--- config.mk ---
export PLATFORM = asap7
export DESIGN_NAME = fetch_ctrl
export DESIGN_NICKNAME = d
export VERILOG_FILES = /design/src/rtl/fetch_pkg.sv /design/src/rtl/fetch_ctrl.sv
export SDC_FILE = /design/constraint.sdc
export NUM_CORES = 1
export LEC_CHECK = 0
export ABC_AREA = 1
export BUFFER_PORTS_ARGS = -buffer_cell BUFx2_ASAP7_75t_R
export CORE_MARGIN = 1.5
export CORE_UTILIZATION = 47
export CORNER = TC
export CTS_CLUSTER_SIZE = 12
export DETAILED_ROUTE_END_ITERATION = 16
export PLACE_DENSITY_LB_ADDON = 0.2
export SLEW_MARGIN = 20
export SYNTH_ARGS = -nofsm -noshare
export SYNTH_HDL_FRONTEND = slang
export SYNTH_SLANG_ARGS = --single-unit
--- constraint.sdc ---
# times in ps, capacitances in fF
create_clock -name clk -period 310 [get_ports clk]
set_clock_uncertainty 5 [all_clocks]
set_input_delay 46.5 -clock clk [delete_from_list [all_inputs] [get_ports clk]]
set_output_delay 46.5 -clock clk [all_outputs]
set_load 1 [all_outputs]
--- src/rtl/fetch_pkg.sv ---
// Shared types and constants for the instruction fetch controller.
// Holds the FSM state encoding, default sizing and the retired-count helper.
package fetch_pkg;

    typedef enum logic [1:0] {
        IDLE = 2'd0,
        RUN  = 2'd1,
        DONE = 2'd2
    } fetch_state_t;

    localparam int DEF_D = 12;
    localparam int DEF_B = 8;
    localparam int CNT_W = 16;

    // Retired-instruction counter sticks at all-ones instead of wrapping.
    function automatic logic [CNT_W-1:0] sat_inc(input logic [CNT_W-1:0] value);
        return (value == {CNT_W{1'b1}}) ? value : value + 1'b1;
    endfunction

endpackage

--- src/rtl/fetch_ctrl.sv ---
// Program-counter sequencer: launches a run from address 0, follows branches,
// honours stalls, and stops on halt while counting retired instructions.
module fetch_ctrl
    import fetch_pkg::*;
#(
    parameter int D = DEF_D,
    parameter int B = DEF_B
) (
    input  logic                 clk,
    input  logic                 reset,
    input  logic                 start,
    input  logic                 stall,
    input  logic                 halt_req,
    input  logic                 branch_en,
    input  logic [$clog2(B)-1:0] branch_idx,
    input  logic [D-1:0]         branch_table [B],
    output logic [D-1:0]         prog_ctr,
    output logic                 fetch_valid,
    output logic                 done,
    output logic [CNT_W-1:0]     instr_count
);

    fetch_state_t     state_reg, state_next;
    logic [D-1:0]     pc_reg, pc_next;
    logic [CNT_W-1:0] cnt_reg, cnt_next;

    always_ff @(posedge clk or posedge reset) begin
        if (reset) begin
            state_reg <= IDLE;
            pc_reg    <= '0;
            cnt_reg   <= '0;
        end else begin
            state_reg <= state_next;
            pc_reg    <= pc_next;
            cnt_reg   <= cnt_next;
        end
    end

    always_comb begin
        state_next = state_reg;
        pc_next    = pc_reg;
        cnt_next   = cnt_reg;
        case (state_reg)
            IDLE, DONE: begin
                // A stall alongside start is honoured from the first RUN cycle.
                if (start) begin
                    state_next = RUN;
                    pc_next    = '0;
                    cnt_next   = '0;
                end
            end
            RUN: begin
                if (!stall) begin
                    cnt_next = sat_inc(cnt_reg);
                    if (halt_req) begin
                        state_next = DONE;
                    end else if (branch_en) begin
                        pc_next = branch_table[branch_idx];
                    end else begin
                        pc_next = pc_reg + 1'b1;
                    end
                end
            end
            default: begin
                state_next = IDLE;
                pc_next    = '0;
                cnt_next   = '0;
            end
        endcase
    end

    assign prog_ctr    = pc_reg;
    assign instr_count = cnt_reg;
    assign done        = (state_reg == DONE);
    assign fetch_valid = (state_reg == RUN) && !stall;

endmodule

==> run metrics, run 1 <==
placed cell area=62.3 um2; min cycle time layout=roughly 290 ps; clk root buf=BUFx2; Routed WL per cell=approximately 1.8 um; Layout area overhead=28.1%; DPL Wire Length=1.02 mm; Compound-Gate Fraction of Synth Area=between 30% and 40%; port bufs=between 100 and 150; Power Density=7820 nW/um2; Worst-Skew Late Latency=~51 ps; FMAX=between 3 and 4 GHz; post-synthesis simple-gate area fraction=26.4%; outcome=complete, no violations; r2r startpoint=instr_count[1]$_DFFE_PP0P_; RSZ-0062 raised after global routing=false; CP Capture Type=register; pin count of the biggest net entering global routing=42; initial drt markers=between 70 and 80; CP max stage cell=DFFASRHQNx1; crit path buf inv count=0; share of cells above drive strength 1=37.9%; Critical Path RT=roughly 340 ps; library cells used by synthesis=24; Syn Area/Cell=approximately 0.12 um2; Synth Cell Area=49.3 um2; Die Y=13.2 um; global-route usage over all layers=roughly 8.4%; H-tree depth=2; CORE AREA=102 um2; area share of xor/xnor cells in the synthesized design=roughly 3.3%; Leakage Power=between 0.04 and 0.05 uW; Sequential Power Share=25.0%; Die Wd=13.2 um; combinational share of power=57.8%; Largest delay share family, worst path=simple AND/OR/NAND/NOR gates; Largest register FFs=16; relative slew slack=about two thirds; Max clock buf depth=2; Clock transition at path regs=just over 30 ps; final core occ=61.9%; Worst R2R Path Depth=7; post-synthesis adder-cell area fraction=0%; WHS=around 20 ps; drt via density=around 6.3; Post-Syn Instances=427; setup slack, reg-to-reg=between 20 and 25 ps; final antenna-violating net count=0; Tot Pwr=roughly 490 uW; WS Path Type=register to register; total number of yosys warnings=1; vias in the first global route=around 4200; Total Routed Length=approximately 1.2 mm; accumulated negative setup slack=0 ps; Inserted Clock Buffers=5; crit-path max cell delay=78 ps; switching pwr=235 uW; grt ovf=0; final hold vios=0; most common cell after layout, fill and taps aside=BUFx2; CP Depth=7; nets=697; max cap viols=0; Setup crit start=instr_count[1]$_DFFE_PP0P_; Placer Congestion=~0.54; row count=37; CP cell instances=NOR2x2, NAND2x2, NOR2x2, AND2x2, AOI21x1, NAND2x2, OAI21x1; most frequent cells in the layout=BUFx2 (140), OAI21x1 (95), NOR2x1 (62); clk sink count=30; critical path endpoint=instr_count[15]$_DFFE_PP0P_; Critical Path AT=313 ps; Design Area, Final=about 63 um2; peak supply drop=3.54 mV; Int Pwr=258 uW; first-pass GRT wire length=1.96 mm; # IOs=135; Initial Utilization=roughly 48%; Seq/Total Area, Yosys=a little under a quarter; Die Area=roughly 180 um2; DRT Pass-1 Iters=2; Clk pwr share=between 10% and 20%; R2R Path End=instr_count[15]$_DFFE_PP0P_; # diodes=0; Pins Over Slew Limit=0; Worst Tran Pin Value=a little over 100 ps; startpoint types=register; switching part of the total power=between 40 and 50%; CTS tree=built; register bit total from synthesis=30; # setup viols final=0; Max Fanout on Critical Path=13; Post-route DRC=0; main combinational cell family by area after synthesis=compound AO/OA/AOI/OAI gates; DR vias=4212; Hold Crit Class=input port to async pin; period utilisation layout=~90%
## layout make-up
type                            instances  area [um2]
Tap cell                               74        2.16
Fill cell                             622        38.8
Timing Repair Buffer                  152        11.5
Inverter                               49        2.27
Sequential cell                        30        11.4
Tie cell                               30        1.31
Clock buffer                            8       0.816
Multi-Input combinational cell        324        33.8
## stage by stage
| stage | cells | setup WS [ps] |
|---|---|---|
| detailed placement | 659 | 6.48 |
| finish | 667 | 23.4 |
| floorplan | 456 | 9.17 |
| global route | 667 | 11.9 |
| CTS | 667 | 2.61 |
| global placement | 659 | 13.6 |
## logic make-up (layout without fill, tap and decap cells)
logic type | Yosys count | in the layout
and+or+nand+nor | 142 | 142
DFF | 30 | 30
xor gates and xnor gates | 10 | 10
buffers and inverters | 72 | 209
AOI/OAI and AO/OA | 172 | 172
other | 1 | 30
## worst reg2reg max path: cells and delay by family, from the launching register on
family / cells / stage delay [ps]
and+or+nand+nor: 5 / 141
DFF: 1 / 78
AOI/OAI and AO/OA: 2 / 44
## Yosys cell counts, drive strengths merged
| cell type | count | share of area [%] |
|---|---|---|
| NOR3 | 1 | 0.33 |
| AO21 | 24 | 4.3 |
| BUF | 23 | 3.9 |
| OR4 | 1 | 0.21 |
| DFFASRHQN | 30 | 23 |
| AOI21 | 33 | 7.8 |
| INV | 49 | 4.6 |
| TIEHI | 1 | 0.089 |
| OAI21 | 95 | 22 |
| OR2 | 1 | 0.18 |
| NAND2 | 49 | 9.1 |
| AND3 | 5 | 0.89 |
| OR3 | 1 | 0.18 |
| NOR2 | 65 | 12 |
| AND2 | 17 | 3.0 |
| XOR2 | 9 | 2.9 |
| NAND3 | 2 | 0.65 |
| XNOR2 | 1 | 0.33 |
| OA21 | 20 | 4.1 |
## layer usage
layer  share of wire, %  GRT usage (%)  wire length (um)  up-vias
M1                    -              -                 -     1690
M2                   33           16.4               402     2190
M3                   46           16.1               560      265
M4                   15           5.82               181       67
M5                  5.1           3.00                62        0
M6                    0              0                 0        0
M7                    0              0                 0        -
## how the worst min path moves through the flow
stage	from	end	slack [ps]
final	reset	prog_ctr[9]$_DFFE_PP0P_	20
after global routing	reset	instr_count[5]$_DFFE_PP0P_	19
after CTS	reset	instr_count[1]$_DFFE_PP0P_	20
after detailed placement	instr_count[10]$_DFFE_PP0P_	instr_count[10]$_DFFE_PP0P_	74
after global placement	instr_count[10]$_DFFE_PP0P_	instr_count[10]$_DFFE_PP0P_	73
after floorplan	halt_req	prog_ctr[10]$_DFFE_PP0P_	69
## power by group through the flow
stage	Combinational, uW	Sequential (uW)	Clock (uW)
2_1_floorplan	218	127	0
4_1_cts	285	124	84.5
5_1_grt	301	125	88.9
6_report	285	124	84.5
3_5_place_dp	284	126	0
3_3_place_gp	282	125	0
## repair_timing
item                                    in CTS  in global routing
endpoints found under the setup margin       0                 13
hold buffers                                 0                  0
gates resized for setup                      0                  2
setup buffers                                0                  0
No activity file was read; power rests on OpenSTA's default activity.
==> run 2: changes to the inputs <==
--- a/config.mk
+++ b/config.mk
@@ -7,12 +7,12 @@
 export LEC_CHECK = 0
 export ABC_AREA = 1
 export BUFFER_PORTS_ARGS = -buffer_cell BUFx2_ASAP7_75t_R
-export CORE_MARGIN = 1.5
+export CORE_MARGIN = 2
 export CORE_UTILIZATION = 47
 export CORNER = TC
 export CTS_CLUSTER_SIZE = 12
 export DETAILED_ROUTE_END_ITERATION = 16
-export PLACE_DENSITY_LB_ADDON = 0.2
+export PLACE_DENSITY = 0.79
 export SLEW_MARGIN = 20
 export SYNTH_ARGS = -nofsm -noshare
 export SYNTH_HDL_FRONTEND = slang
==> run 2 against run 1 <==
Cell area decreased by 0.14%. Sequential share of layout area about the same. Count of clock-buffer cells in the layout decreased by 2. Maximum frequency about the same. Worst hold slack got worse by 4.9 ps. Final cell count decreased by 0.15%. Via count decreased by 0.64%. Critical path type is now register to output port. Largest power group unchanged. Highest routed layer unchanged.
==> run metrics, run 2 (same netlist as run 1, synthesis figures left out) <==
most common cell after layout, fill and taps aside=BUFx2; setup ws final=23.6 ps (+0.251 ps); row count=37 (unchanged); Routed WL per cell=1.90 um (+5.0%); clk sink count=30 (unchanged); WHS=14.9 ps (-4.87 ps); Power Density=7550 nW/um2 (-3.4%); Placer Congestion=0.576 (+7.0%); Layout area overhead=28.0%; H-tree depth=2 (unchanged); global-route usage over all layers=7.90% (-0.50 points); pin count of the biggest net entering global routing=37 (-12%); Inserted Clock Buffers=5 (unchanged); post-place setup slack=7.75 ps (+1.27 ps); peak supply drop=3.22 mV (-9.2%); Total Routed Length=1.26 mm (+4.8%); DPL Wire Length=1.10 mm (+7.9%); CORE AREA=101 um2 (-0.53%); final core occ=62.2% (+0.24 points); initial drt markers=76 (-3.8%); Max clock buf depth=2 (unchanged); Largest register FFs=16 (unchanged); most frequent cells in the layout=BUFx2 (139), OAI21x1 (95), NOR2x1 (62); Tot Pwr=476 uW (-3.6%); port bufs=134 (unchanged); Initial Utilization=48.6% (+0.26 points); Worst-Skew Late Latency=50 ps (about the same); max cap viols=0 (unchanged); FMAX=3.49 GHz (about the same); clk root buf=BUFx2; final hold vios=0 (unchanged); setup slack, reg-to-reg=25 ps (about the same); drt via density=6.28 (-0.49%); Critical Path RT=259 ps (-78 ps); Post-CTS Setup Bufs=0 (unchanged); DRT Pass-1 Iters=3 (+1); RSZ-0062 raised after global routing=false; Die Y=14.2 um (+7.6%); startpoint types=register; share of cells above drive strength 1=37.7% (-0.27 points); Post-route DRC=0 (unchanged); Critical Path AT=235 ps (-79 ps); nets=698 (+0.14%); WS Path Type=register to output port; Pins Over Slew Limit=0 (unchanged); accumulated negative setup slack=0 ps (unchanged); Max Fanout on Critical Path=7 (-6); grt ovf=0 (unchanged); vias in the first global route=4225 (+1.2%); Worst R2R Path Depth=9 (+2); CTS tree=built; Worst Tran Pin Value=152 ps (+51.2 ps); DR vias=4185 (-0.64%); min cycle time layout=286 ps (-0.251 ps); R2R Path End=instr_count[13]$_DFFE_PP0P_; first-pass GRT wire length=2.08 mm (+5.8%); relative slew slack=52.4% (-16 points); period utilisation layout=92.4% (about the same); final antenna-violating net count=0 (unchanged); Clock transition at path regs=28 ps (-3 ps); r2r startpoint=state_reg[1]$_DFFE_PP0P_; # diodes=0 (unchanged); Die Wd=14.2 um (+7.6%); # IOs=135 (unchanged); Leakage Power=0.0481 uW (+0.25%); outcome=complete, no violations; CP Capture Type=output port; # setup viols final=0 (unchanged); Die Area=203 um2 (+16%); Hold Crit Class=input port to async pin
## run 2: per-stage QoR
step / cells / instance area [um2]
CTS: 666 / 63.0
global route: 666 / 63.1
global placement: 660 / 62.5
floorplan: 456 / 50.5
finish: 666 / 63.1
detailed placement: 660 / 62.5
## run 2: power breakdown
part	internal, uW	leakage (uW)	switching, uW	total, uW
registers	103	0.00438	20.3	124
clock network	27.2	0.000580	37.0	64.2
logic	113	0.0432	175	288
## run 2: layout make-up
type	count	area, um2
timing repair buffer	153	11.7
fill	596	38.4
tie	30	1.31
inverter	49	2.27
sequential	30	11.4
tap	74	2.16
multi-input combinational	324	33.7
clock buffer	6	0.539
## run 2: how the worst max path moves through the flow
| stage | cells past startpoint | slack (ps) | to | startpoint |
|---|---|---|---|---|
| CTS | 7 | 6 | instr_count[13]$_DFFE_PP0P_ | instr_count[1]$_DFFE_PP0P_ |
| finish | 5 | 24 | fetch_valid | state_reg[1]$_DFFE_PP0P_ |
| detailed placement | 7 | 8 | instr_count[13]$_DFFE_PP0P_ | instr_count[1]$_DFFE_PP0P_ |
| global route | 5 | 11 | fetch_valid | state_reg[1]$_DFFE_PP0P_ |
| global placement | 7 | 15 | instr_count[3]$_DFFE_PP0P_ | instr_count[1]$_DFFE_PP0P_ |
| floorplan | 8 | 9 | instr_count[0]$_DFFE_PP0P_ | instr_count[0]$_DFFE_PP0P_ |
## run 2: what timing repair did
action | 4_1_cts | 5_1_grt
setup endpoints to repair | 0 | 13
hold buffers | 0 | 0
gates resized for setup | 0 | 1
## run 2: worst max-delay path, cell delays in order, from the launching register on
cell and delay (ps):
DFFASRHQNx1 71, INVx2 18, NOR2x2 24, INVx1 33, NOR2x1 16, BUFx2 22
## run 2: routing by layer
metal	routed length (um)	GRT usage, %	share of wire (%)	up-vias
M5	43	1.72	3.4	0
M7	0	0	0	-
M2	399	14.8	32	2161
M1	-	-	-	1690
M6	0	0	0	0
M3	546	14.3	43	289
M4	275	8.32	22	45
==> run 3: changes to the inputs <==
--- a/config.mk
+++ b/config.mk
@@ -5,10 +5,9 @@
 export SDC_FILE = /design/constraint.sdc
 export NUM_CORES = 1
 export LEC_CHECK = 0
-export ABC_AREA = 1
 export BUFFER_PORTS_ARGS = -buffer_cell BUFx2_ASAP7_75t_R
 export CORE_MARGIN = 2
-export CORE_UTILIZATION = 47
+export CORE_UTILIZATION = 46
 export CORNER = TC
 export CTS_CLUSTER_SIZE = 12
 export DETAILED_ROUTE_END_ITERATION = 16
==> run 3 against run 2 <==
Sequential power is 5% lower. Non-clock buffer count is 5 higher. Routed wire length is 0.71% lower. Global-route usage is 0.11 points lower. Maximum frequency is 4.0% lower. First-iteration DRC count is 12% higher. Highest routed layer unchanged. Core utilization is 0.98 points higher. Flip-flop and latch count stayed put. Die area is 5.6% lower.
==> run metrics, run 3 <==
Post-Syn Instances=396 (-7.3%); # diodes=0 (unchanged); Synth area leaders=DFFASRHQNx1 (26%), OA211x2 (12%), NAND2x1 (9.0%); Routed WL per cell=1.98 um (+4.5%); DRT Pass-1 Iters=4 (+1); Die Area=191 um2 (-5.6%); min cycle time layout=298 ps (+12.0 ps); placed cell area=57.6 um2 (-7.7%); clk root buf=BUFx2; max cap viols=0 (unchanged); pin count of the biggest net entering global routing=55 (+49%); period utilisation layout=96.2% (+3.9 points); # placed instances=625 (-5.3%); Sequential Power Share=24.9% (-1.1 points); r2r startpoint=instr_count[4]$_DFFE_PP0P_; area share of the largest cell type after synthesis=25.6% (+2.5 points); Clk pwr share=15.4% (+1.9 points); # setup viols final=0 (unchanged); Clock transition at path regs=32 ps (+4 ps); global-route usage over all layers=7.78% (-0.11 points); DR vias=4178 (-0.17%); setup slack, reg-to-reg=12 ps (-13 ps); Die Wd=13.8 um (-2.8%); Pins Over Slew Limit=0 (unchanged); library cells used by synthesis=34 (+42%); Max Fanout on Critical Path=11 (+4); Worst Tran Pin Value=133 ps (-19.7 ps); port bufs=134 (unchanged); initial drt markers=85 (+12%); FMAX=3.35 GHz (-4.0%); DPL Wire Length=1.08 mm (-2.0%); Layout area overhead=31.1%; R2R Path End=instr_count[9]$_DFFE_PP0P_; Seq/Total Area, Yosys=25.6% (+2.5 points); first-pass GRT wire length=1.97 mm (-5.3%); share of cells above drive strength 1=44.0% (+6.4 points); clk sink count=30 (unchanged); Syn Area/Cell=0.112 um2 (-2.6%); Design Area, Final=58.3 um2 (-7.5%); switching part of the total power=43.5% (-5.2 points); post-route non-filler standard cell count=633 (-5.0%); Initial Utilization=48.2% (-0.41 points); Tot Pwr=475 uW (-0.21%); outcome=complete, no violations; Int Pwr=268 uW (+10%); Setup crit start=instr_count[4]$_DFFE_PP0P_; multi-input logic area=27.6 um2 (-18%); grt ovf=0 (unchanged); Hold Crit Class=input port to register; row count=35 (-5.4%); peak supply drop=4.64 mV (+44%); Power Density=8140 nW/um2 (+7.9%); WHS=6.35 ps (-8.59 ps); Post-route DRC=0 (unchanged); H-tree depth=2 (unchanged); dominant synthesized flop cell=DFFASRHQNx1; register bit total from synthesis=30 (unchanged); Max clock buf depth=2 (unchanged); most instantiated library cell after synthesis=INVx1; most frequent cells in the layout=BUFx2 (139), INVx1 (73), NAND2x1 (46), OA211x2 (46), OR3x1 (41); ys async rst share=100% (unchanged); Post-CTS Setup Bufs=0 (unchanged); Synth Cell Area=44.5 um2 (-9.7%); RSZ-0062 raised after global routing=false; switching pwr=207 uW (-11%); critical path endpoint=instr_count[9]$_DFFE_PP0P_; CORE AREA=92.4 um2 (-8.9%); nets=667 (-4.4%); drt via density=6.60 (+5.0%); startpoint types=register; Inserted Clock Buffers=5 (unchanged); Worst R2R Path Depth=6 (-3); top cells by count, synth=INVx1 (73), NAND2x1 (46), OA211x2 (46), OR3x1 (41), DFFASRHQNx1 (30); post-CTS sizing=0 (unchanged); Total Routed Length=1.26 mm (-0.71%); CTS Hold Buffers Added=0 (unchanged); CP Capture Type=register; vias in the first global route=3931 (-7.0%); # IOs=135 (unchanged); combinational share of power=59.7% (-0.9 points); Worst-Skew Late Latency=52 ps (+2 ps); FF+latch area=11.4 um2 (unchanged); Largest register FFs=16 (unchanged); Critical Path AT=345 ps (+110 ps); final core occ=63.2% (+0.98 points); Leakage Power=0.0452 uW (-6.2%); total number of yosys warnings=1 (unchanged); relative slew slack=58.5% (+6.2 points); Die Y=13.8 um (-2.8%); Placer Congestion=0.589 (+2.3%); CTS tree=built; Critical Path RT=357 ps (+98 ps); leading area contributor after synthesis=DFFASRHQNx1; final antenna-violating net count=0 (unchanged); most common cell after layout, fill and taps aside=BUFx2; final hold vios=0 (unchanged); WS Path Type=register to register; Filler cells=550 (-7.7%)
## run 3: worst min path at each step
stage                                startpoint                          end  slack, ps  cells past startpoint
floorplan                                 start     state_reg[0]$_DFFE_PP0P_         49                      1
global placement    instr_count[12]$_DFFE_PP0P_  instr_count[12]$_DFFE_PP0P_         55                      1
detailed placement   instr_count[9]$_DFFE_PP0P_   instr_count[9]$_DFFE_PP0P_         55                      1
CTS                                       start     state_reg[0]$_DFFE_PP0P_          6                      2
global route                              start     state_reg[0]$_DFFE_PP0P_          4                      2
finish                                    start     state_reg[0]$_DFFE_PP0P_          6                      2
## run 3: worst max-delay path, cell delays in order, from the launching register on
cell and delay (ps):
DFFASRHQNx1 81, OR3x1 45, OR3x1 36, BUFx3 29, OAI21x1 46, OR5x1 43
OAI21x1 11
## run 3: final cells by class
class | count | share of cell area [%]
timing repair buffer | 158 | 20.6
multi-input combinational | 263 | 47.4
sequential | 30 | 19.5
clock buffer | 6 | 0.925
tap | 70 | 3.50
clock inverter | 2 | 0.250
inverter | 74 | 5.57
tie | 30 | 2.25
## run 3: per-stage QoR
stage | TNS, ps | setup WS [ps]
2_1_floorplan | -21.9 | -7.14
3_3_place_gp | 0 | 19.0
3_5_place_dp | 0 | 17.2
4_1_cts | 0 | 13.0
5_1_grt | 0 | 2.87
6_report | 0 | 11.6
## run 3: cells by family (layout without fill, tap and decap cells)
kind of cell / count (synthesis) / after routing / share of synthesized area [%]
AND/OR/NAND/NOR: 141 / 141 / 29.2
AO/OA/AOI/OAI: 121 / 121 / 32.6
buffers and inverters: 102 / 240 / 12.3
flip-flops: 30 / 30 / 25.6
other: 1 / 30 / 0.0983
XOR/XNOR: 1 / 1 / 0.360
## run 3: power groups by stage
stage          clock, uW  sequential (uW)  combinational [uW]
2_1_floorplan          0              125                 204
3_3_place_gp           0              121                 281
3_5_place_dp           0              121                 283
4_1_cts             72.5              118                 284
5_1_grt             76.1              120                 299
6_report            73.1              118                 284
## run 3: layer usage
| layer | routed length (um) | vias to the layer above | GRT usage [%] |
|---|---|---|---|
| M4 | 259 | 61 | 7.26 |
| M6 | 0 | 0 | 0 |
| M7 | 0 | - | 0 |
| M3 | 520 | 351 | 13.5 |
| M2 | 401 | 2093 | 14.8 |
| M1 | - | 1673 | - |
| M5 | 73 | 0 | 3.22 |
